This run uses the IHP SG13G2 PDK with a modified .lib file. The gates' delay, capacitance and power values were changed, so the results differ from those of the original IHP SG13G2. The other PDK files (.lef, .gds, wire RC) are unchanged.

===== config.mk =====
export PLATFORM = ihp-sg13g2
export DESIGN_NAME = interp_ctrl_flat
export DESIGN_NICKNAME = d
export VERILOG_FILES = /design/src/rtl/interp_ctrl_if.sv /design/src/rtl/interp_ctrl.sv /design/src/flat_wrapper.sv
export SDC_FILE = /design/constraint.sdc
export NUM_CORES = 1
export LEC_CHECK = 0
export ABC_AREA = 1
export BUFFER_PORTS_ARGS = -buffer_cell sg13g2_buf_2
export CAP_MARGIN = 20
export CORE_UTILIZATION = 35
export CTS_BUF_LIST = sg13g2_buf_16
export DETAILED_ROUTE_END_ITERATION = 6
export HOLD_SLACK_MARGIN = 0.06
export LIB_FILES = /design/modified/sg13g2_stdcell_typ_1p20V_25C.lib
export PLACE_DENSITY = 0.64
export SLEW_MARGIN = 20
export SYNTH_ARGS = -nofsm -noshare
export SYNTH_HDL_FRONTEND = slang
export SYNTH_SLANG_ARGS = --single-unit

===== constraint.sdc =====
create_clock -name clk -period 3.95 [get_ports clk]
set_input_delay 0.5925 -clock clk [delete_from_list [all_inputs] [get_ports clk]]
set_output_delay 0.5925 -clock clk [all_outputs]
set_load 0.02 [all_outputs]

===== src/rtl/interp_ctrl_if.sv =====
// Sample handshake and CIC strobe bundle between the Tx interpolation
// sequencer, its upstream sample source and the downstream CIC stages.
interface interp_ctrl_if #(
    parameter int width = 20
);
    logic                    in_valid;
    logic signed [width-1:0] in_data;
    logic                    in_ready;
    logic signed [width-1:0] out_data;
    logic                    out_valid;
    logic                    comb_en;
    logic                    integ_en;

    modport master (
        output in_valid, in_data,
        input  in_ready, out_data, out_valid, comb_en, integ_en
    );

    modport slave (
        input  in_valid, in_data,
        output in_ready, out_data, out_valid, comb_en, integ_en
    );
endinterface


===== src/rtl/interp_ctrl.sv =====
// Tx interpolation sequencer: one input sample per L-cycle frame, zero-stuffed
// output stream, CIC comb/integrator strobes, stop-time zero flush, underrun stats.
module interp_ctrl #(
    parameter int  L            = 8,
    parameter int  width        = 20,
    parameter int  FLUSH_FRAMES = 4,
    parameter int  CNT_W        = 16,
    localparam int PW           = $clog2(L)
) (
    input  logic             clk,
    input  logic             rst_n,
    input  logic             enable,
    input  logic             clear_stat,
    interp_ctrl_if.slave     bus,
    output logic [PW-1:0]    phase,
    output logic             busy,
    output logic             underrun,
    output logic [CNT_W-1:0] underrun_cnt
);

    localparam int FW = (FLUSH_FRAMES > 1) ? $clog2(FLUSH_FRAMES) : 1;
    localparam logic [PW-1:0] PH_LAST = PW'(L - 1);
    localparam logic [FW-1:0] FR_LAST = FW'(FLUSH_FRAMES - 1);

    typedef enum logic [1:0] {IDLE, RUN, FLUSH} state_t;

    state_t                  state, state_nxt;
    logic [PW-1:0]           phase_nxt;
    logic [FW-1:0]           frame_cnt, frame_cnt_nxt;
    logic signed [width-1:0] data_q;
    logic                    slot, frame_last, take, miss;

    assign slot       = (phase == '0);
    assign frame_last = (phase == PH_LAST);
    assign take       = (state == RUN) && slot && bus.in_valid;
    assign miss       = (state == RUN) && slot && !bus.in_valid;

    // NOTE: every always_comb output gets a default first so no path can infer a latch.
    always_comb begin
        state_nxt     = state;
        phase_nxt     = phase;
        frame_cnt_nxt = frame_cnt;
        case (state)
            IDLE: begin
                phase_nxt = '0;
                if (enable) state_nxt = RUN;
            end
            RUN: begin
                phase_nxt = frame_last ? '0 : phase + PW'(1);
                if (frame_last && !enable) begin
                    state_nxt     = FLUSH;
                    frame_cnt_nxt = '0;
                end
            end
            FLUSH: begin
                // The flush always drains its full length; enable only picks the exit.
                phase_nxt = frame_last ? '0 : phase + PW'(1);
                if (frame_last) begin
                    if (frame_cnt == FR_LAST) state_nxt = enable ? RUN : IDLE;
                    else                      frame_cnt_nxt = frame_cnt + FW'(1);
                end
            end
            default: begin
                state_nxt = IDLE;
                phase_nxt = '0;
            end
        endcase
    end

    // NOTE: sequential state uses non-blocking assignments so every register samples pre-edge values.
    always_ff @(posedge clk or negedge rst_n) begin
        if (!rst_n) begin
            state     <= IDLE;
            phase     <= '0;
            frame_cnt <= '0;
            data_q    <= '0;
        end else begin
            state     <= state_nxt;
            phase     <= phase_nxt;
            frame_cnt <= frame_cnt_nxt;
            data_q    <= take ? bus.in_data : '0;
        end
    end

    // A clear in the same cycle as an underrun wins, so that event is dropped.
    always_ff @(posedge clk or negedge rst_n) begin
        if (!rst_n) begin
            underrun     <= 1'b0;
            underrun_cnt <= '0;
        end else if (clear_stat) begin
            underrun     <= 1'b0;
            underrun_cnt <= '0;
        end else if (miss) begin
            underrun <= 1'b1;
            if (underrun_cnt != '1) underrun_cnt <= underrun_cnt + CNT_W'(1);
        end
    end

    assign busy         = (state != IDLE);
    assign bus.in_ready = (state == RUN) && slot;
    assign bus.comb_en  = busy && slot;
    assign bus.out_valid = busy;
    assign bus.integ_en = busy;
    assign bus.out_data = data_q;

endmodule


===== src/flat_wrapper.sv =====
// flat-port wrapper written by rule: the top's interface ports become plain ports
module interp_ctrl_flat 
#(
    parameter int  L            = 8,
    parameter int  width        = 20,
    parameter int  FLUSH_FRAMES = 4,
    parameter int  CNT_W        = 16,
    localparam int PW           = $clog2(L)
)
  (clk, rst_n, enable, clear_stat, phase, busy, underrun, underrun_cnt, bus_in_valid, bus_in_data, bus_in_ready, bus_out_data, bus_out_valid, bus_comb_en, bus_integ_en);
  interp_ctrl_if #(.width(width)) bus_i ();
  input  logic clk;
  input  logic rst_n;
  input  logic enable;
  input  logic clear_stat;
  output logic [PW-1:0] phase;
  output logic busy;
  output logic underrun;
  output logic [CNT_W-1:0] underrun_cnt;
  input wire logic [$bits(bus_i.in_valid)-1:0] bus_in_valid;
  input wire logic [$bits(bus_i.in_data)-1:0] bus_in_data;
  output wire logic [$bits(bus_i.in_ready)-1:0] bus_in_ready;
  output wire logic [$bits(bus_i.out_data)-1:0] bus_out_data;
  output wire logic [$bits(bus_i.out_valid)-1:0] bus_out_valid;
  output wire logic [$bits(bus_i.comb_en)-1:0] bus_comb_en;
  output wire logic [$bits(bus_i.integ_en)-1:0] bus_integ_en;
  assign bus_i.in_valid = bus_in_valid;
  assign bus_i.in_data = bus_in_data;
  assign bus_in_ready = bus_i.in_ready;
  assign bus_out_data = bus_i.out_data;
  assign bus_out_valid = bus_i.out_valid;
  assign bus_comb_en = bus_i.comb_en;
  assign bus_integ_en = bus_i.integ_en;
  interp_ctrl #(.L(L), .width(width), .FLUSH_FRAMES(FLUSH_FRAMES), .CNT_W(CNT_W)) u_core (.clk(clk), .rst_n(rst_n), .enable(enable), .clear_stat(clear_stat), .bus(bus_i), .phase(phase), .busy(busy), .underrun(underrun), .underrun_cnt(underrun_cnt));
endmodule

===== ihp-sg13g2_excerpts/config.mk =====
# From ihp-sg13g2/config.mk (excerpt)
# A value set with ?= is a default, which the design's own settings replace.
export DONT_USE_CELLS += \
sg13g2_lgcp_1 \
sg13g2_sighold \
sg13g2_slgcp_1 \
sg13g2_dfrbp_2
export CORE_MARGIN ?= 17.5
export PLACE_DENSITY ?= 0.65
export MIN_ROUTING_LAYER    ?= Metal2
export MAX_ROUTING_LAYER    ?= Metal5

===== ihp-sg13g2_excerpts/tech.lef =====
# From ihp-sg13g2/lef/sg13g2_tech.lef (excerpt)
LAYER Metal2
  TYPE ROUTING ;
  DIRECTION VERTICAL ;
  PITCH 0.48 ;
  WIDTH 0.20 ;
END Metal2
LAYER Metal3
  TYPE ROUTING ;
  DIRECTION HORIZONTAL ;
  PITCH 0.42 ;
  WIDTH 0.20 ;
END Metal3
LAYER Metal4
  TYPE ROUTING ;
  DIRECTION VERTICAL ;
  PITCH 0.48 ;
  WIDTH 0.20 ;
END Metal4
LAYER Metal5
  TYPE ROUTING ;
  DIRECTION HORIZONTAL ;
  PITCH 0.42 ;
  WIDTH 0.20 ;
END Metal5
# From ihp-sg13g2/lef/sg13g2_stdcell.lef (excerpt)
SITE CoreSite
  CLASS CORE ;
  SIZE 0.48 BY 3.78 ;
END CoreSite

===== ihp-sg13g2_excerpts/setRC.tcl =====
# From ihp-sg13g2/setRC.tcl (excerpt)
# Resistance in kohm and capacitance in pF, per um of wire. Final timing uses extracted values instead.
set_layer_rc -layer Metal2 -resistance 2.53519E-03 -capacitance 1.69121E-04
set_layer_rc -layer Metal3 -resistance 1.54329E-03 -capacitance 1.82832E-04
set_layer_rc -layer Metal4 -resistance 6.31424E-04 -capacitance 1.66454E-04
set_layer_rc -layer Metal5 -resistance 6.84051E-04 -capacitance 8.57431E-05
set_wire_rc -signal -resistance 2.07259E-03 -capacitance 1.73072E-04
set_wire_rc -clock -resistance 2.48603E-03 -capacitance 1.44812E-04

===== ihp-sg13g2_excerpts/modified/cells.lib =====
/* modified .lib (not the original values) */
/* An excerpt, not the whole library; the values are the modified ones that the flow read. It holds,
   for a selection of cell families, the type with the most instances after synthesis (run 1). Some
   cells of the worst setup path after synthesis (run 1) are included. Some of that path's arcs have
   their delay table, with only the index points near the path's slews and loads. Further tables are
   examples, with their first few index points only. Everything else is left out. */
/* /design/modified/sg13g2_stdcell_typ_1p20V_25C.lib (modified) */
library (sg13g2_stdcell_typ_1p20V_25C) {
  delay_model : table_lookup;
  capacitive_load_unit (1,pf);
  leakage_power_unit : "1pW";
  time_unit : "1ns";
  voltage_unit : "1V";
  input_threshold_pct_fall : 50;
  input_threshold_pct_rise : 50;
  nom_voltage : 1.2;
  output_threshold_pct_fall : 50;
  output_threshold_pct_rise : 50;
  slew_lower_threshold_pct_fall : 20;
  slew_lower_threshold_pct_rise : 20;
  slew_upper_threshold_pct_fall : 80;
  slew_upper_threshold_pct_rise : 80;
  power_lut_template (POWER_7x7ds1) {
    variable_1 : input_transition_time;
    variable_2 : total_output_net_capacitance;
  }
  lu_table_template (TIMING_DELAY_7x7ds1) {
    variable_1 : input_net_transition;
    variable_2 : total_output_net_capacitance;
  }
  power_lut_template (passive_POWER_7x1ds1) {
    variable_1 : input_transition_time;
  }
  cell (sg13g2_a21oi_1) {
    area : 9.072;
    cell_leakage_power : 265.587;
    pin (Y) {
      direction : "output";
      function : "!((A1*A2)+B1)";
      timing () {
        related_pin : "A1";
        timing_sense : negative_unate;
        timing_type : combinational;
        cell_rise (TIMING_DELAY_7x7ds1) {
          index_1 ("0.0186, 0.0966");
          index_2 ("0.001, 0.0234, 0.039");
          values ( \
            "0.0792782, 0.302008, 0.454164", \
            "0.122775, 0.356864, 0.509736" \
          );
        }
      }
    }
    pin (A1) {
      direction : "input";
      capacitance : 0.00349615;
    }
    pin (A2) {
      direction : "input";
      capacitance : 0.00353741;
    }
    pin (B1) {
      direction : "input";
      capacitance : 0.00333882;
    }
  }
  cell (sg13g2_and2_1) {
    area : 9.072;
    cell_leakage_power : 180.269;
    pin (X) {
      direction : "output";
      function : "(A*B)";
      timing () {
        related_pin : "A";
        timing_sense : positive_unate;
        timing_type : combinational;
        cell_rise (TIMING_DELAY_7x7ds1) {
          index_1 ("0.0186, 0.0966");
          index_2 ("0.001, 0.0234, 0.039");
          values ( \
            "0.0722643, 0.147239, 0.194876", \
            "0.107351, 0.183387, 0.23094" \
          );
        }
      }
    }
    pin (A) {
      direction : "input";
      capacitance : 0.00261884;
    }
    pin (B) {
      direction : "input";
      capacitance : 0.0026122;
    }
  }
  cell (sg13g2_buf_1) {
    area : 7.2576;
    cell_leakage_power : 147.825;
    pin (X) {
      direction : "output";
      function : "A";
    }
    pin (A) {
      direction : "input";
      capacitance : 0.00215022;
    }
  }
  cell (sg13g2_buf_8) {
    area : 23.5872;
    pin (X) {
      direction : "output";
      function : "A";
      timing () {
        related_pin : "A";
        timing_sense : positive_unate;
        timing_type : combinational;
        cell_rise (TIMING_DELAY_7x7ds1) {
          index_1 ("0.0966, 0.174");
          index_2 ("0.001, 0.1872, 0.312");
          values ( \
            "0.168621, 0.301851, 0.380543", \
            "0.212897, 0.349661, 0.428184" \
          );
        }
      }
    }
    pin (A) {
      direction : "input";
      capacitance : 0.00813749;
    }
  }
  cell (sg13g2_dfrbpq_1) {
    area : 48.9888;
    cell_leakage_power : 607.514;
    pin (Q) {
      direction : "output";
      function : "IQ";
      timing () {
        related_pin : "CLK";
        timing_sense : non_unate;
        timing_type : rising_edge;
        cell_rise (TIMING_DELAY_7x7ds1) {
          index_1 ("0.0186, 0.0966");
          index_2 ("0.0234, 0.039");
          values ( \
            "0.272514, 0.325793", \
            "0.319433, 0.372855" \
          );
        }
      }
    }
    pin (CLK) {
      direction : "input";
      capacitance : 0.0025758;
      internal_power () {
        rise_power (passive_POWER_7x1ds1) {
          index_1 ("0.0186, 0.0966");
          values ( \
            "0.0185586, 0.0179096" \
          );
        }
      }
    }
    pin (D) {
      direction : "input";
      capacitance : 0.00132025;
    }
    pin (RESET_B) {
      direction : "input";
      capacitance : 0.00473059;
    }
    ff (IQ,IQN) {
      clear : "RESET_B'";
      clocked_on : "CLK";
      next_state : "D";
    }
  }
  cell (sg13g2_inv_1) {
    area : 5.4432;
    cell_leakage_power : 79.384;
    pin (Y) {
      direction : "output";
      function : "!(A)";
      timing () {
        related_pin : "A";
        timing_sense : negative_unate;
        timing_type : combinational;
        cell_rise (TIMING_DELAY_7x7ds1) {
          index_1 ("0.0186, 0.0966");
          index_2 ("0.001, 0.0234");
          values ( \
            "0.0341374, 0.140929", \
            "0.0661234, 0.211449" \
          );
        }
      }
      internal_power () {
        related_pin : "A";
        rise_power (POWER_7x7ds1) {
          index_1 ("0.0186, 0.0966");
          index_2 ("0.001, 0.0234, 0.039");
          values ( \
            "0.00258123, 0.0033193, 0.00330915", \
            "0.00258046, 0.00290844, 0.00303877" \
          );
        }
      }
    }
    pin (A) {
      direction : "input";
      capacitance : 0.00358431;
    }
  }
  cell (sg13g2_nand2_1) {
    area : 7.2576;
    cell_leakage_power : 168.991;
    pin (Y) {
      direction : "output";
      function : "!(A*B)";
    }
    pin (A) {
      direction : "input";
      capacitance : 0.00308795;
    }
    pin (B) {
      direction : "input";
      capacitance : 0.00318659;
    }
  }
  cell (sg13g2_nand3_1) {
    area : 9.072;
    pin (Y) {
      direction : "output";
      function : "!(A*B*C)";
      timing () {
        related_pin : "A";
        timing_sense : negative_unate;
        timing_type : combinational;
        cell_fall (TIMING_DELAY_7x7ds1) {
          index_1 ("0.0186, 0.0966, 0.174, 0.3294");
          index_2 ("0.001, 0.0234");
          values ( \
            "0.0698481, 0.286586", \
            "0.110379, 0.345159", \
            "0.136157, 0.401203", \
            "0.171952, 0.494819" \
          );
        }
      }
    }
    pin (A) {
      direction : "input";
      capacitance : 0.00308135;
    }
    pin (B) {
      direction : "input";
      capacitance : 0.00322015;
    }
    pin (C) {
      direction : "input";
      capacitance : 0.00318771;
    }
  }
  cell (sg13g2_nor2_1) {
    area : 7.2576;
    pin (Y) {
      direction : "output";
      function : "!(A+B)";
      timing () {
        related_pin : "B";
        timing_sense : negative_unate;
        timing_type : combinational;
        cell_rise (TIMING_DELAY_7x7ds1) {
          index_1 ("0.0186, 0.0966");
          index_2 ("0.001, 0.0234");
          values ( \
            "0.0425324, 0.201461", \
            "0.069982, 0.243826" \
          );
        }
      }
    }
    pin (A) {
      direction : "input";
      capacitance : 0.00367922;
    }
    pin (B) {
      direction : "input";
      capacitance : 0.00353206;
    }
  }
  cell (sg13g2_nor2b_1) {
    area : 9.072;
    cell_leakage_power : 252.701;
    pin (Y) {
      direction : "output";
      function : "!(A+!B_N)";
      timing () {
        related_pin : "A";
        timing_sense : negative_unate;
        timing_type : combinational;
        cell_fall (TIMING_DELAY_7x7ds1) {
          index_1 ("0.0186, 0.0966");
          index_2 ("0.001, 0.0234");
          values ( \
            "0.0262379, 0.088455", \
            "0.051695, 0.143746" \
          );
        }
      }
      internal_power () {
        related_pin : "B_N";
        rise_power (POWER_7x7ds1) {
          index_1 ("0.0186, 0.0966, 0.174");
          index_2 ("0.001, 0.0234");
          values ( \
            "0.00619949, 0.00643714", \
            "0.00605793, 0.00636213", \
            "0.00601055, 0.00628995" \
          );
        }
      }
    }
    pin (A) {
      direction : "input";
      capacitance : 0.00353741;
    }
    pin (B_N) {
      direction : "input";
      capacitance : 0.00274178;
    }
  }
  cell (sg13g2_nor2b_2) {
    area : 12.7008;
    pin (Y) {
      direction : "output";
      function : "!(A+!B_N)";
      timing () {
        related_pin : "A";
        timing_sense : negative_unate;
        timing_type : combinational;
        cell_rise (TIMING_DELAY_7x7ds1) {
          index_1 ("0.0186, 0.0966, 0.174");
          index_2 ("0.001, 0.0468");
          values ( \
            "0.0368663, 0.200302", \
            "0.0615664, 0.242692", \
            "0.0740438, 0.282986" \
          );
        }
      }
    }
    pin (A) {
      direction : "input";
      capacitance : 0.0068627;
    }
    pin (B_N) {
      direction : "input";
      capacitance : 0.00324337;
    }
  }
  cell (sg13g2_nor3_2) {
    area : 16.3296;
    pin (Y) {
      direction : "output";
      function : "!(A+B+C)";
      timing () {
        related_pin : "C";
        timing_sense : negative_unate;
        timing_type : combinational;
        cell_rise (TIMING_DELAY_7x7ds1) {
          index_1 ("0.0186, 0.0966, 0.174, 0.3294, 0.6408");
          index_2 ("0.001, 0.0468, 0.078");
          values ( \
            "0.0555575, 0.304231, 0.468911", \
            "0.0834329, 0.339407, 0.504947", \
            "0.100549, 0.376138, 0.541609", \
            "0.124066, 0.44737, 0.617862", \
            "0.15805, 0.56389, 0.758008" \
          );
        }
      }
    }
    pin (A) {
      direction : "input";
      capacitance : 0.00696922;
    }
    pin (B) {
      direction : "input";
      capacitance : 0.00695968;
    }
    pin (C) {
      direction : "input";
      capacitance : 0.00674194;
    }
  }
  cell (sg13g2_o21ai_1) {
    area : 9.072;
    cell_leakage_power : 203.89;
    pin (Y) {
      direction : "output";
      function : "!((A1+A2)*B1)";
      timing () {
        related_pin : "A1";
        timing_sense : negative_unate;
        timing_type : combinational;
        cell_rise (TIMING_DELAY_7x7ds1) {
          index_1 ("0.0186, 0.0966, 0.174");
          index_2 ("0.001, 0.0234, 0.039");
          values ( \
            "0.10561, 0.353331, 0.522955", \
            "0.15065, 0.404531, 0.574602", \
            "0.179937, 0.448349, 0.619042" \
          );
        }
      }
    }
    pin (A1) {
      direction : "input";
      capacitance : 0.00269724;
    }
    pin (A2) {
      direction : "input";
      capacitance : 0.00267248;
    }
    pin (B1) {
      direction : "input";
      capacitance : 0.0025677;
    }
  }
  cell (sg13g2_xnor2_1) {
    area : 14.5152;
    cell_leakage_power : 245.406;
    pin (Y) {
      direction : "output";
      function : "!(A^B)";
      timing () {
        related_pin : "A";
        timing_sense : non_unate;
        timing_type : combinational;
        cell_rise (TIMING_DELAY_7x7ds1) {
          index_1 ("0.0186, 0.0966");
          index_2 ("0.001, 0.0234");
          values ( \
            "0.0625555, 0.214377", \
            "0.0942285, 0.25137" \
          );
        }
      }
    }
    pin (A) {
      direction : "input";
      capacitance : 0.00522826;
    }
    pin (B) {
      direction : "input";
      capacitance : 0.00473213;
    }
  }
}

The following results are with the modified .lib, not the original.
Yosys cells after proc, flatten, opt, wreduce, memory -nomap -nowiden

Cells that the tools add are included.

Flip-flop bits (word level): 44
Input port bits: 25
Output and inout port bits: 45

Add/sub/neg operators: 3
Equal/unequal tests: 10
Muxes and demuxes: 18
Reductions and logical operators: 17

Operator list:

| operator              | count |
|---|---|
| $mux 16               | 3 |
| $mux 20               | 1 |
| $add 16x1->16 const B | 1 |
| $ne 16x16->1 const B  | 1 |
| $mux 2                | 7 |
| $reduce_and 4->1      | 2 |
| $reduce_bool 2->1     | 4 |
| $mux 3                | 2 |
| $ne 2x2->1 const B    | 3 |
| $pmux 2 s3            | 1 |
| $logic_and 1x1->1     | 5 |
| $eq 2x2->1 const B    | 2 |
| $ne 2x1->1 const B    | 2 |
| $pmux 2 s2            | 1 |
| $add 3x1->3 const B   | 1 |
| $eq 3x3->1 const B    | 1 |
| $logic_not 3->1       | 1 |
| $mux 1                | 3 |
| $add 2x1->2 const B   | 1 |
| $eq 2x1->1 const B    | 1 |
| $logic_not 1->1       | 2 |
| $logic_not 2->1       | 1 |
| $reduce_and 2->1      | 1 |
| $reduce_or 2->1       | 1 |

Logic depth before layout (Yosys ltp)

Gate-level depths: netlist (run 1).

Word-level depth: 5
Depth in mapped cells: 13
Gate-level depth less buffers: 12

Least setup slack after synthesis (run 1)

No wires, ideal clock.

Path kind: flip-flop to flip-flop
Start point: register u_core.underrun_cnt[0]
End point: register u_core.underrun_cnt[10]
Setup time: 0.152 ns
Data arrival time: 2.709 ns
Data required time: 3.798 ns
Setup slack: 1.089 ns
Cell stages (with the launch flop): 14
Buffers on the path: 1
Clock period less this slack: 2.861 ns
Path through: dfrbpq_1 > nand2_2 > nor3_2 > nand3_1 > nor3_2 > nand3_1 > nor3_2 > nand3_1 > nor3_2 > nor2b_2 > nor2b_2 > buf_8 > nor2b_1 > nor2_1

Word-level cells in the longest chain between the ends: 4
Elaborated cells on any way between the ends: 7
Classes of those cells: add/sub (1); eq/ne (1); mux (3); reduce/logical (2)

RTL lines:

| item                   | line              | source |
|---|---|---|
| start, declared        | interp_ctrl.sv:18 | `output logic [CNT_W-1:0] underrun_cnt` |
| start signal, assigned | interp_ctrl.sv:95 | `if (underrun_cnt != '1) underrun_cnt <= underrun_cnt + CNT_W'(1);` |
| $add 16x1->16          | interp_ctrl.sv:95 |  |
| $mux 16                | interp_ctrl.sv:95 |  |
| $mux 16                | interp_ctrl.sv:93 | `end else if (miss) begin` |
| $mux 16                | interp_ctrl.sv:90 | `end else if (clear_stat) begin` |

Parallel ways exist; a longest one is shown, timed or not. The select of a mux whose other input is x is not followed.
A chain may end at the register's enable or synchronous reset.

Worst setup path after layout (run 1)

Start point: register u_core.underrun_cnt[0]
End point: register u_core.underrun_cnt[8]

Same word-level chain as after synthesis.

The excerpt's cells in the synthesized netlist (run 1)

Cells by type:

| cell                         | count | total area (µm²) |
|---|---|---|
| dfrbpq_1                     | 44    | 2155.5 |
| nor2b_1                      | 35    | 317.5 |
| nor2_1                       | 34    | 246.8 |
| inv_1                        | 21    | 114.3 |
| nand2_1                      | 14    | 101.6 |
| o21ai_1                      | 9     | 81.6 |
| nand3_1                      | 8     | 72.6 |
| buf_1                        | 7     | 50.8 |
| a21oi_1                      | 5     | 45.4 |
| and2_1                       | 5     | 45.4 |
| nor3_2                       | 4     | 65.3 |
| nor2b_2                      | 2     | 25.4 |
| buf_8                        | 1     | 23.6 |
| xnor2_1                      | 1     | 14.5 |
| types not in the excerpt (7) | 26    | 261.2 |
| all cells                    | 216   | 3621.5 |

Cell delays on the worst setup path before layout (run 1)

No wires, ideal clock.

Path kind: flip-flop to flip-flop
Launch clock arrival: 0.0000 ns

Arcs:

| cell     | pins   | edges      | input transition (ns) | load capacitance (pF) | arc delay (ns) | arrival at the output (ns) |
|---|---|---|---|---|---|---|
| dfrbpq_1 | CLK->Q | rise->rise | 0.0000                | 0.0344                | 0.2990         | 0.2990 |
| nand2_2  | B->Y   | rise->fall | 0.1813                | 0.0156                | 0.1811         | 0.4801 |
| nor3_2   | C->Y   | fall->rise | 0.1307                | 0.0127                | 0.1585         | 0.6387 |
| nand3_1  | A->Y   | rise->fall | 0.1548                | 0.0161                | 0.3037         | 0.9423 |
| nor3_2   | C->Y   | fall->rise | 0.2691                | 0.0127                | 0.1928         | 1.1351 |
| nand3_1  | A->Y   | rise->fall | 0.1776                | 0.0161                | 0.3169         | 1.4520 |
| nor3_2   | C->Y   | fall->rise | 0.2751                | 0.0127                | 0.1942         | 1.6462 |
| nand3_1  | A->Y   | rise->fall | 0.1786                | 0.0161                | 0.3174         | 1.9636 |
| nor3_2   | C->Y   | fall->rise | 0.2754                | 0.0070                | 0.1564         | 2.1200 |
| nor2b_2  | A->Y   | rise->fall | 0.1399                | 0.0284                | 0.1235         | 2.2436 |
| nor2b_2  | A->Y   | fall->rise | 0.0888                | 0.0228                | 0.1444         | 2.3880 |
| buf_8    | A->X   | rise->rise | 0.1423                | 0.0363                | 0.2204         | 2.6084 |
| nor2b_1  | A->Y   | rise->fall | 0.0662                | 0.0034                | 0.0506         | 2.6589 |
| nor2_1   | B->Y   | fall->rise | 0.0336                | 0.0013                | 0.0500         | 2.7090 |

Data arrival time: 2.7090 ns
Data required time: 3.7978 ns
Setup slack: 1.0889 ns

The following results are with the modified .lib, not the original.
==> impl_metrics.prom, run 1 <==
# TYPE chip_impl_metric gauge
chip_impl_metric{name="post-route-period-util",unit=""} 0.857
chip_impl_metric{name="cellInternalPower",unit="mW"} 1.96
chip_impl_metric{name="peak_supply_drop",unit="uV"} 3420
chip_impl_metric{name="slew_headroom",unit=""} 0.838
chip_impl_metric{name="ys_seq_area_frac",unit=""} 0.595
chip_impl_metric{name="core_box_area",unit="um^2"} 9950
chip_impl_metric{name="tns",unit="ps"} 0
chip_impl_info{name="status",value="finished, final reports clean"} 1
chip_impl_metric{name="skew",unit="ps"} 3.79
chip_impl_metric{name="synthesis.nets",unit=""} 241
chip_impl_metric{name="worstMarginPinSlew",unit="ps"} 406
chip_impl_metric{name="power-per-cell-area",unit="nW/um^2"} 505
chip_impl_metric{name="die_area",unit="um^2"} 18700
chip_impl_metric{name="die-width",unit="um"} 137
chip_impl_metric{name="power_frac_seq",unit=""} 0.552
chip_impl_metric{name="ioPinCount",unit=""} 70
chip_impl_metric{name="nWellTaps",unit=""} 0
chip_impl_info{name="endpoint_kind",value="register"} 1
chip_impl_metric{name="clock_path_buffers",unit=""} 2
chip_impl_metric{name="detailedPlace.worstSlack",unit="ps"} 598
chip_impl_metric{name="num_rows",unit=""} 26
chip_impl_metric{name="hold_buffers",unit=""} 0
chip_impl_info{name="ranking_of_synthesized_cells_by_instance_count",value="44 x dfrbpq_1, 35 x nor2b_1, 34 x nor2_1, 21 x inv_1, 16 x nor3_1"} 1
chip_impl_metric{name="route.detailed.drc",unit=""} 0
chip_impl_info{name="synthDominantAreaCellType",value="dfrbpq_1"} 1
chip_impl_info{name="startpoint",value="u_core.underrun_cnt[0]"} 1
chip_impl_info{name="grt_setup_unrepaired",value="no"} 1
chip_impl_metric{name="period_needed",unit="ps"} 3390
chip_impl_metric{name="ctsResizeCount",unit=""} 0
chip_impl_metric{name="placement.cell_area",unit="um^2"} 4270
chip_impl_metric{name="drv_cap",unit=""} 0
chip_impl_metric{name="gp_routability_congestion",unit=""} 0.542
chip_impl_metric{name="antenna_found_initial",unit=""} 0
chip_impl_metric{name="final_critical_path_setup_slack",unit="ps"} 563
chip_impl_metric{name="post-cts-setup-buffer-count",unit=""} 0
chip_impl_metric{name="power.share.switching",unit=""} 0.174
chip_impl_metric{name="final.fill_count",unit=""} 596
chip_impl_metric{name="htreeDepth",unit=""} 3
chip_impl_metric{name="final_core_util",unit=""} 0.472
chip_impl_metric{name="syn-mean-instance-area",unit="um^2"} 16.8
chip_impl_metric{name="clkLatencyLatePin",unit="ps"} 310
chip_impl_metric{name="multiInputGateArea",unit="um^2"} 1260
chip_impl_metric{name="drt_pre_antenna_iters",unit=""} 4
chip_impl_metric{name="diodes",unit=""} 0
chip_impl_metric{name="data_required_time_at_the_worst_endpoint",unit="ps"} 4110
chip_impl_metric{name="drive_gt1_frac",unit=""} 0.280
chip_impl_info{name="tritoncts",value="done"} 1
chip_impl_metric{name="top_cell_type_s_share_of_synthesized_area",unit=""} 0.595
chip_impl_metric{name="syn_to_final_growth",unit="%"} 29.7
chip_impl_metric{name="grt_first_pass_wirelength",unit="mm"} 10.7
chip_impl_metric{name="vias",unit=""} 1566
chip_impl_info{name="post_synth_main_area_contributors",value="dfrbpq_1 60%, nor2b_1 8.8%, nor2_1 6.8%"} 1
chip_impl_metric{name="critical_path_peak_fanout",unit=""} 8
chip_impl_metric{name="worst_reg_to_reg_setup_slack",unit="ps"} 560
chip_impl_metric{name="dieHeight",unit="um"} 137
chip_impl_metric{name="postSynthCellCount",unit=""} 216
chip_impl_metric{name="netlist-cell-type-count",unit=""} 21
chip_impl_metric{name="final-seq-area",unit="um^2"} 2160
chip_impl_info{name="synthFlopType",value="dfrbpq_1"} 1
chip_impl_metric{name="slew_viol_final",unit=""} 0
chip_impl_metric{name="yosys_warnings",unit=""} 1
chip_impl_metric{name="power.leakage",unit="nW"} 564
chip_impl_metric{name="finish.instance_area",unit="um^2"} 4700
chip_impl_metric{name="route.final.wire_length",unit="mm"} 6.72
chip_impl_metric{name="cts_bufs_inserted",unit=""} 9
chip_impl_metric{name="final_hold_viol_count",unit=""} 0
chip_impl_metric{name="pwr-share-clk",unit=""} 0.255
chip_impl_metric{name="net-switching-power",unit="mW"} 0.413
chip_impl_metric{name="syn_area",unit="um^2"} 3620
chip_impl_info{name="worst_hold_path_type",value="reg -> reg"} 1
chip_impl_metric{name="fanout_violations",unit=""} 0
chip_impl_metric{name="gr-total-overflow",unit=""} 0
chip_impl_info{name="rr_startpoint",value="u_core.underrun_cnt[0]"} 1
chip_impl_metric{name="synth.ff_latch_count",unit=""} 44
chip_impl_info{name="critical_path.startpoint_type",value="register"} 1
chip_impl_metric{name="port_buffers",unit=""} 69
chip_impl_metric{name="clkTransAtPathRegs",unit="ps"} 40
chip_impl_metric{name="finalSetupViolations",unit=""} 0
chip_impl_metric{name="max_clock_freq",unit="MHz"} 295
chip_impl_metric{name="grt_use_total",unit=""} 0.0535
chip_impl_info{name="cts-root-buf",value="buf_16"} 1
chip_impl_metric{name="grt_start_max_net_pins",unit=""} 9
chip_impl_metric{name="detailed_router_s_first_iteration_violation_count",unit=""} 55
chip_impl_info{name="criticalPathCategory",value="reg -> reg"} 1
chip_impl_metric{name="effective_utilization_at_floorplan",unit=""} 0.364
chip_impl_metric{name="detail_route.wl_per_cell",unit="um"} 22.1
chip_impl_metric{name="via_count_of_the_first_global_routing_pass",unit=""} 1732
chip_impl_metric{name="cp_data_arrival_time",unit="ps"} 3550
chip_impl_metric{name="comb_power_share",unit=""} 0.193
chip_impl_metric{name="avgViaCountPerCell",unit=""} 5.15
chip_impl_info{name="synth.most_common_cell",value="dfrbpq_1"} 1
chip_impl_metric{name="clkSinkCount",unit=""} 44
chip_impl_metric{name="dp_hpwl",unit="mm"} 5.42
chip_impl_info{name="hold_path_startpoint",value="u_core.phase[0]"} 1
chip_impl_metric{name="finish.net_count",unit=""} 327
chip_impl_metric{name="route.antenna.remaining_nets",unit=""} 0
through the flow:
step	total power, mW	cells	hold slack (ps)
floorplan	1.62	216	400
global placement	1.79	291	359
detailed placement	1.79	291	367
CTS	2.39	304	382
global route	2.46	304	401
finish	2.37	304	376
flip-flops by register name (all words and copies together) (netlist names):
register	count
u_core.bus.out_data	20
u_core.underrun_cnt	16
u_core.phase	3
u_core.frame_cnt	2
u_core.state	2
u_core.underrun	1
area by class of cell:
class	instances	share of cell area
flip-flops and latches	44	0.459
clock buffers	9	0.0869
inverters	21	0.0243
multi-input cells	142	0.269
repair buffers	84	0.156
clock inverters	4	0.00463
layout by cell type, fill, tap and decap left out:
| master | n |
|---|---|
| nand3b_1 | 3 |
| buf_1 | 15 |
| xnor2_1 | 1 |
| nor3_1 | 16 |
| nand2b_1 | 3 |
| nor2_1 | 34 |
| inv_1 | 25 |
| buf_2 | 69 |
| dfrbpq_1 | 44 |
| nor2b_1 | 35 |
| and2_1 | 5 |
| o21ai_1 | 9 |
| a221oi_1 | 1 |
| nand2_1 | 14 |
| nand2_2 | 1 |
| a22oi_1 | 1 |
| a21oi_1 | 5 |
| nor2b_2 | 2 |
| nor3_2 | 4 |
| nand3_1 | 8 |
| buf_16 | 9 |
critical path, stage by stage (launching register included):
cell	delay (ps)
dfrbpq_1	270
nand2_2	180
nor3_2	190
nand3_1	340
nor3_2	220
nand3_1	370
nor3_2	230
nand3_1	360
nor3_2	170
nor2b_2	100
nor2b_2	190
buf_1	420
nor2b_1	120
nor2_1	80
cells by family after synthesis:
group / share of synthesized area
AO/OA/AOI/OAI: 0.0421
XOR/XNOR: 0.00401
buffers and inverters: 0.0561
flip-flops: 0.595
AND/OR/NAND/NOR: 0.303
per-layer routing:
metal	part of all wire	wire length, um	GRT usage
Metal4	0.019	129	0
Metal5	0	0	0
Metal3	0.50	3340	0.0945
Metal2	0.48	3250	0.122
power by group through the flow:
stage | registers, mW | clock network, mW | logic (mW)
final | 1.31 | 0.605 | 0.458
after detailed placement | 1.33 | 0 | 0.464
after CTS | 1.31 | 0.614 | 0.466
after floorplan | 1.37 | 0 | 0.254
after global routing | 1.32 | 0.633 | 0.506
after global placement | 1.32 | 0 | 0.464
path summary, 6_finish.rpt:
kind                                                to  cells past startpoint
worst max-delay path            u_core.underrun_cnt[8]                     13
max in group asynchronous              u_core.state[1]                      3
min in group asynchronous       u_core.bus.out_data[9]                      1
worst max register to register  u_core.underrun_cnt[8]                     13
worst min register to register         u_core.phase[0]                      1
worst min-delay path                   u_core.phase[0]                      1
No activity file was read; power rests on OpenSTA's default activity.
==> run 2, diff against run 1 <==
ABC_AREA = not set   (was 1)
CORE_ASPECT_RATIO = 0.7   (was not set)
The following results are with the modified .lib, not the original.
==> impl_metrics.prom, run 2 <==
# TYPE chip_impl_metric gauge
chip_impl_info{name="ranking_of_synthesized_cells_by_instance_count",value="44 x dfrbpq_1, 26 x and2_1, 16 x nor2_1, 11 x a21oi_1, 11 x o21ai_1"} 1
chip_impl_info{name="synthFlopType",value="dfrbpq_1"} 1
chip_impl_metric{name="effective_utilization_at_floorplan",unit=""} 0.373
chip_impl_metric{name="net-switching-power",unit="mW"} 0.288
chip_impl_metric{name="tns",unit="ps"} 0
chip_impl_metric{name="cts_bufs_inserted",unit=""} 9
chip_impl_metric{name="drv_cap",unit=""} 0
chip_impl_metric{name="clock_path_buffers",unit=""} 2
chip_impl_metric{name="syn_to_final_growth",unit="%"} 28.7
chip_impl_metric{name="power_frac_seq",unit=""} 0.570
chip_impl_metric{name="hold_buffers",unit=""} 0
chip_impl_metric{name="route.detailed.drc",unit=""} 0
chip_impl_metric{name="final_critical_path_setup_slack",unit="ps"} 1580
chip_impl_metric{name="period_needed",unit="ps"} 2370
chip_impl_metric{name="final_hold_viol_count",unit=""} 0
chip_impl_metric{name="largest_register_ffs",unit=""} 20
chip_impl_metric{name="detailedPlace.worstSlack",unit="ps"} 1500
chip_impl_metric{name="route.antenna.remaining_nets",unit=""} 0
chip_impl_metric{name="diodes",unit=""} 0
chip_impl_metric{name="power.leakage",unit="nW"} 527
chip_impl_metric{name="finish.net_count",unit=""} 289
chip_impl_info{name="worst_hold_path_type",value="reg -> reg"} 1
chip_impl_info{name="tritoncts",value="done"} 1
chip_impl_metric{name="cp_data_arrival_time",unit="ps"} 2500
chip_impl_metric{name="synthesis.nets",unit=""} 205
chip_impl_metric{name="nWellTaps",unit=""} 0
chip_impl_metric{name="ioPinCount",unit=""} 70
chip_impl_metric{name="post-cts-setup-buffer-count",unit=""} 0
chip_impl_metric{name="syn_area",unit="um^2"} 3530
chip_impl_metric{name="top_cell_type_s_share_of_synthesized_area",unit=""} 0.610
chip_impl_metric{name="ys_seq_area_frac",unit=""} 0.610
chip_impl_metric{name="gp_routability_congestion",unit=""} 0.557
chip_impl_metric{name="report.power.total",unit="mW"} 2.05
chip_impl_metric{name="grt_start_max_net_pins",unit=""} 9
chip_impl_metric{name="dieHeight",unit="um"} 119
chip_impl_metric{name="worstMarginPinSlew",unit="ps"} 618
chip_impl_metric{name="dp_hpwl",unit="mm"} 5.45
chip_impl_metric{name="grt_use_total",unit=""} 0.0542
chip_impl_info{name="endpoint_kind",value="register"} 1
chip_impl_metric{name="max_clock_freq",unit="MHz"} 422
chip_impl_metric{name="drive_gt1_frac",unit=""} 0.320
chip_impl_info{name="mostFrequentLayoutCell",value="buf_2"} 1
chip_impl_metric{name="via_count_of_the_first_global_routing_pass",unit=""} 1634
chip_impl_metric{name="num_rows",unit=""} 21
chip_impl_info{name="final_cell_mix",value="69 x buf_2, 44 x dfrbpq_1, 26 x and2_1"} 1
chip_impl_metric{name="multiInputGateArea",unit="um^2"} 1210
chip_impl_metric{name="gr-total-overflow",unit=""} 0
chip_impl_metric{name="power-per-cell-area",unit="nW/um^2"} 450
chip_impl_info{name="synthDominantAreaCellType",value="dfrbpq_1"} 1
chip_impl_metric{name="route.final.wire_length",unit="mm"} 6.90
chip_impl_metric{name="hold_slack",unit="ps"} 412
chip_impl_metric{name="yosys_warnings",unit=""} 1
chip_impl_metric{name="timing.hold.worst_path_depth",unit=""} 2
chip_impl_metric{name="final.fill_count",unit=""} 558
chip_impl_metric{name="vias",unit=""} 1443
chip_impl_metric{name="core_box_area",unit="um^2"} 9490
chip_impl_metric{name="comb_power_share",unit=""} 0.133
chip_impl_metric{name="die_area",unit="um^2"} 18500
chip_impl_metric{name="clkTransAtPathRegs",unit="ps"} 40
chip_impl_metric{name="skew",unit="ps"} 3.90
chip_impl_metric{name="finalSetupViolations",unit=""} 0
chip_impl_metric{name="ctsResizeCount",unit=""} 0
chip_impl_metric{name="power.share.switching",unit=""} 0.141
chip_impl_info{name="cts-root-buf",value="buf_16"} 1
chip_impl_metric{name="grt_first_pass_wirelength",unit="mm"} 10.8
chip_impl_metric{name="cellInternalPower",unit="mW"} 1.76
chip_impl_info{name="synth.most_common_cell",value="dfrbpq_1"} 1
chip_impl_info{name="grt_setup_unrepaired",value="no"} 1
chip_impl_metric{name="data_required_time_at_the_worst_endpoint",unit="ps"} 4080
chip_impl_metric{name="numPlacedInstances",unit=""} 253
chip_impl_metric{name="avgViaCountPerCell",unit=""} 5.42
chip_impl_metric{name="final-seq-area",unit="um^2"} 2160
chip_impl_metric{name="htreeDepth",unit=""} 3
chip_impl_metric{name="postSynthCellCount",unit=""} 180
chip_impl_info{name="post_synth_main_area_contributors",value="dfrbpq_1 61%, and2_1 6.7%, nor2_1 3.3%"} 1
chip_impl_metric{name="die-width",unit="um"} 155
chip_impl_metric{name="port_buffers",unit=""} 69
chip_impl_info{name="status",value="finished, final reports clean"} 1
chip_impl_metric{name="fanout_violations",unit=""} 0
chip_impl_metric{name="peak_supply_drop",unit="uV"} 2890
chip_impl_metric{name="reg2reg_depth",unit=""} 5
chip_impl_metric{name="clkLatencyLatePin",unit="ps"} 320
chip_impl_metric{name="syn-mean-instance-area",unit="um^2"} 19.6
chip_impl_metric{name="critical_path_peak_fanout",unit=""} 8
chip_impl_metric{name="clkSinkCount",unit=""} 44
chip_impl_metric{name="netlist-cell-type-count",unit=""} 31
chip_impl_metric{name="slew_headroom",unit=""} 0.754
chip_impl_info{name="critical_path.startpoint_type",value="register"} 1
chip_impl_metric{name="detailed_router_s_first_iteration_violation_count",unit=""} 47
chip_impl_metric{name="synth.ff_latch_count",unit=""} 44
chip_impl_metric{name="antenna_found_initial",unit=""} 0
chip_impl_metric{name="post-route-period-util",unit=""} 0.600
chip_impl_info{name="criticalPathCategory",value="reg -> reg"} 1
chip_impl_metric{name="drt_pre_antenna_iters",unit=""} 4
chip_impl_metric{name="final_cell_count_no_fill",unit=""} 266
chip_impl_metric{name="slew_viol_final",unit=""} 0
chip_impl_metric{name="detail_route.wl_per_cell",unit="um"} 25.9
chip_impl_metric{name="pwr-share-clk",unit=""} 0.297
-- run 2: through the flow --
| step | util | cell area (um^2) |
|---|---|---|
| 4_1_cts | 0.480 | 4550 |
| 3_5_place_dp | 0.434 | 4120 |
| 5_1_grt | 0.480 | 4550 |
| 6_report | 0.480 | 4550 |
| 2_1_floorplan | - | 3530 |
| 3_3_place_gp | 0.434 | 4120 |
-- run 2: power groups by stage --
| stage | Sequential [mW] | Clock [mW] | Combinational, mW |
|---|---|---|---|
| after detailed placement | 1.18 | 0 | 0.275 |
| after global placement | 1.18 | 0 | 0.274 |
| after global routing | 1.17 | 0.633 | 0.295 |
| final | 1.17 | 0.608 | 0.272 |
| after floorplan | 1.21 | 0 | 0.166 |
| after CTS | 1.17 | 0.616 | 0.277 |
-- run 2: logic make-up (layout without fill, tap and decap cells) --
kind of cell	after synthesis	count (layout)	share of synthesized area
and+or+nand+nor	87	87	0.239
DFF	44	44	0.610
AOI/OAI and AO/OA	24	24	0.0642
buffers and inverters	16	102	0.0488
xor gates and xnor gates	8	8	0.0329
muxes	1	1	0.00513
-- run 2: cell type report --
class | instances | share of cell area
flip-flops and latches | 44 | 0.474
multi-input cells | 120 | 0.265
repair buffers | 82 | 0.158
clock buffers | 9 | 0.0897
inverters | 7 | 0.00837
clock inverters | 4 | 0.00478
-- run 2: path summary, 6_finish.rpt --
check / startpoint / endpoint / slack (ps)
max: u_core.phase[0] / u_core.underrun_cnt[8] / 1580
min: u_core.underrun / u_core.underrun / 410
max reg2reg: u_core.phase[0] / u_core.underrun_cnt[8] / 1580
min reg2reg: u_core.underrun / u_core.underrun / 410
max in group asynchronous: rst_n / u_core.bus.out_data[17] / 2240
min in group asynchronous: rst_n / u_core.bus.out_data[16] / 600
-- run 2: layer usage --
layer | vias to the layer above | track usage | wire, um
Metal1 | 807 | - | -
Metal2 | 628 | 0.109 | 3080
Metal3 | 8 | 0.107 | 3790
Metal4 | 0 | 0 | 28
Metal5 | - | 0 | 0
-- run 2: critical path, cell delays in order, from the launching register on --
cell and delay (ps):
dfrbpq_1 270, or3_2 380, nor3_2 290, nand4_1 680
or3_1 410, a21oi_1 150
==> run 3, diff against run 2 <==
clock period = 2.45 ns   (was 3.95 ns; I/O delays follow)
The following results are with the modified .lib, not the original.
==> impl_metrics.prom, run 3 (synthesis results as in run 2) <==
# TYPE chip_impl_metric gauge
chip_impl_info{name="final_cell_mix",value="70 x buf_2, 44 x dfrbpq_1, 26 x and2_1"} 1
chip_impl_metric{name="grt_use_total",unit=""} 0.0523
chip_impl_metric{name="drv_cap",unit=""} 0
chip_impl_metric{name="port_buffers",unit=""} 69
chip_impl_metric{name="antenna_found_initial",unit=""} 0
chip_impl_metric{name="die-width",unit="um"} 155
chip_impl_metric{name="detailed_router_s_first_iteration_violation_count",unit=""} 60
chip_impl_metric{name="report.power.total",unit="mW"} 3.30
chip_impl_metric{name="finish.net_count",unit=""} 295
chip_impl_metric{name="cp_slowest_stage_delay",unit="ps"} 560
chip_impl_metric{name="effective_utilization_at_floorplan",unit=""} 0.373
chip_impl_metric{name="grt_use_metal3",unit=""} 0.108
chip_impl_metric{name="clkSinkCount",unit=""} 44
chip_impl_metric{name="syn_to_final_growth",unit="%"} 30.0
chip_impl_metric{name="clkLatencyLatePin",unit="ps"} 320
chip_impl_metric{name="ioPinCount",unit=""} 70
chip_impl_metric{name="htreeDepth",unit=""} 3
chip_impl_metric{name="power.leakage",unit="nW"} 527
chip_impl_metric{name="gr-total-overflow",unit=""} 0
chip_impl_metric{name="cts_bufs_inserted",unit=""} 9
chip_impl_metric{name="dieHeight",unit="um"} 119
chip_impl_info{name="endpoint_kind",value="register"} 1
chip_impl_metric{name="num_rows",unit=""} 21
chip_impl_metric{name="ctsResizeCount",unit=""} 0
chip_impl_metric{name="detailedPlace.worstSlack",unit="ps"} 329
chip_impl_metric{name="finalSetupViolations",unit=""} 0
chip_impl_metric{name="largest_register_ffs",unit=""} 20
chip_impl_metric{name="drive_gt1_frac",unit=""} 0.316
chip_impl_metric{name="peak_supply_drop",unit="uV"} 8030
chip_impl_metric{name="core_box_area",unit="um^2"} 9490
chip_impl_metric{name="slew_headroom",unit=""} 0.776
chip_impl_metric{name="clkTransAtPathRegs",unit="ps"} 40
chip_impl_info{name="criticalPathCategory",value="reg -> reg"} 1
chip_impl_metric{name="grt_start_max_net_pins",unit=""} 9
chip_impl_metric{name="clock_path_buffers",unit=""} 2
chip_impl_metric{name="dp_hpwl",unit="mm"} 5.50
chip_impl_metric{name="final_critical_path_setup_slack",unit="ps"} 326
chip_impl_info{name="cts-root-buf",value="buf_16"} 1
chip_impl_metric{name="fanout_violations",unit=""} 0
chip_impl_info{name="critical_path.startpoint_type",value="register"} 1
chip_impl_info{name="worst_hold_path_type",value="in -> reg"} 1
chip_impl_metric{name="post-route-period-util",unit=""} 0.867
chip_impl_info{name="mostFrequentLayoutCell",value="buf_2"} 1
chip_impl_metric{name="route.final.wire_length",unit="mm"} 6.82
chip_impl_metric{name="vias",unit=""} 1486
chip_impl_info{name="timing.critical_path.slowest_stage_cell",value="nand4_1"} 1
chip_impl_info{name="crit_family",value="simple AND/OR/NAND/NOR gates"} 1
chip_impl_metric{name="detail_route.wl_per_cell",unit="um"} 25.1
chip_impl_metric{name="die_area",unit="um^2"} 18500
chip_impl_metric{name="critical_path_buf_inv_count",unit=""} 0
chip_impl_metric{name="grt_first_pass_wirelength",unit="mm"} 10.3
chip_impl_metric{name="final_hold_viol_count",unit=""} 0
chip_impl_info{name="grt_setup_unrepaired",value="no"} 1
chip_impl_info{name="tritoncts",value="done"} 1
chip_impl_metric{name="gp_routability_congestion",unit=""} 0.551
chip_impl_info{name="status",value="finished, final reports clean"} 1
chip_impl_metric{name="power-per-cell-area",unit="nW/um^2"} 719
chip_impl_info{name="grt_max_usage_layer",value="Metal3"} 1
chip_impl_metric{name="globalRoutemetal4Util",unit=""} 0
chip_impl_metric{name="route.detailed.drc",unit=""} 0
chip_impl_metric{name="critical_path_peak_fanout",unit=""} 8
chip_impl_metric{name="skew",unit="ps"} 5.08
chip_impl_metric{name="drt_pre_antenna_iters",unit=""} 4
chip_impl_metric{name="diodes",unit=""} 0
chip_impl_metric{name="nWellTaps",unit=""} 0
chip_impl_metric{name="hold_buffers",unit=""} 0
chip_impl_metric{name="max_clock_freq",unit="MHz"} 471
chip_impl_info{name="timing.critical_path.cells",value="or3_2 -> nor3_2 -> nand4_1 -> or3_1 -> a21oi_1"} 1
chip_impl_metric{name="tns",unit="ps"} 0
chip_impl_metric{name="via_count_of_the_first_global_routing_pass",unit=""} 1611
chip_impl_metric{name="numPlacedInstances",unit=""} 259
chip_impl_metric{name="worstMarginPinSlew",unit="ps"} 561
chip_impl_metric{name="cp_data_arrival_time",unit="ps"} 2260
chip_impl_metric{name="route.antenna.remaining_nets",unit=""} 0
chip_impl_metric{name="metal2_grt_util",unit=""} 0.0989
chip_impl_metric{name="period_needed",unit="ps"} 2120
chip_impl_metric{name="final_cell_count_no_fill",unit=""} 272
chip_impl_metric{name="final.fill_count",unit=""} 544
chip_impl_metric{name="avgViaCountPerCell",unit=""} 5.46
chip_impl_metric{name="slew_viol_final",unit=""} 0
chip_impl_metric{name="worst_reg_to_reg_setup_slack",unit="ps"} 330
chip_impl_metric{name="post-cts-setup-buffer-count",unit=""} 0
chip_impl_metric{name="data_required_time_at_the_worst_endpoint",unit="ps"} 2580
-- run 3: area by class of cell --
type	instances	area, um^2	area share
clock buffers	9	408	0.0888
clock inverters	4	21.8	0.00474
inverters	7	38.1	0.00829
multi-input cells	120	1210	0.263
flip-flops and latches	44	2160	0.469
repair buffers	88	766	0.167
-- run 3: path summary, 6_finish.rpt --
path / cells after the start / from / end
max: 5 / u_core.phase[0] / u_core.underrun_cnt[8]
min reg2reg: 2 / u_core.underrun / u_core.underrun
min: 2 / bus_in_data[12] / u_core.bus.out_data[12]
min in group asynchronous: 1 / rst_n / u_core.bus.out_data[15]
max in group asynchronous: 3 / rst_n / u_core.underrun_cnt[9]
max reg2reg: 5 / u_core.phase[0] / u_core.underrun_cnt[8]
-- run 3: routing by layer --
layer | routed length (um) | share of wire | vias to the layer above
Metal1 | - | - | 820
Metal2 | 2940 | 0.43 | 658
Metal3 | 3870 | 0.57 | 8
Metal4 | 13 | 0.0019 | 0
Metal5 | 0 | 0 | -
-- run 3: where the power goes --
group / total [mW] / internal, mW / switching, mW
Clock: 0.983 / 0.765 / 0.217
Sequential: 1.89 / 1.84 / 0.0415
Combinational: 0.435 / 0.230 / 0.205
-- run 3: worst register-to-register path, stage delays in order (launching register included) --
cell,delay (ps)
dfrbpq_1,280
or3_2,390
nor3_2,140
nand4_1,560
or3_1,400
a21oi_1,160
-- run 3: through the flow --
stage / hold WS [ps] / cell area [um^2] / utilization
3_3_place_gp: 379 / 4170 / 0.439
4_1_cts: 233 / 4600 / 0.484
2_1_floorplan: 438 / 3530 / -
6_report: 255 / 4600 / 0.484
5_1_grt: 224 / 4600 / 0.484
3_5_place_dp: 379 / 4170 / 0.439
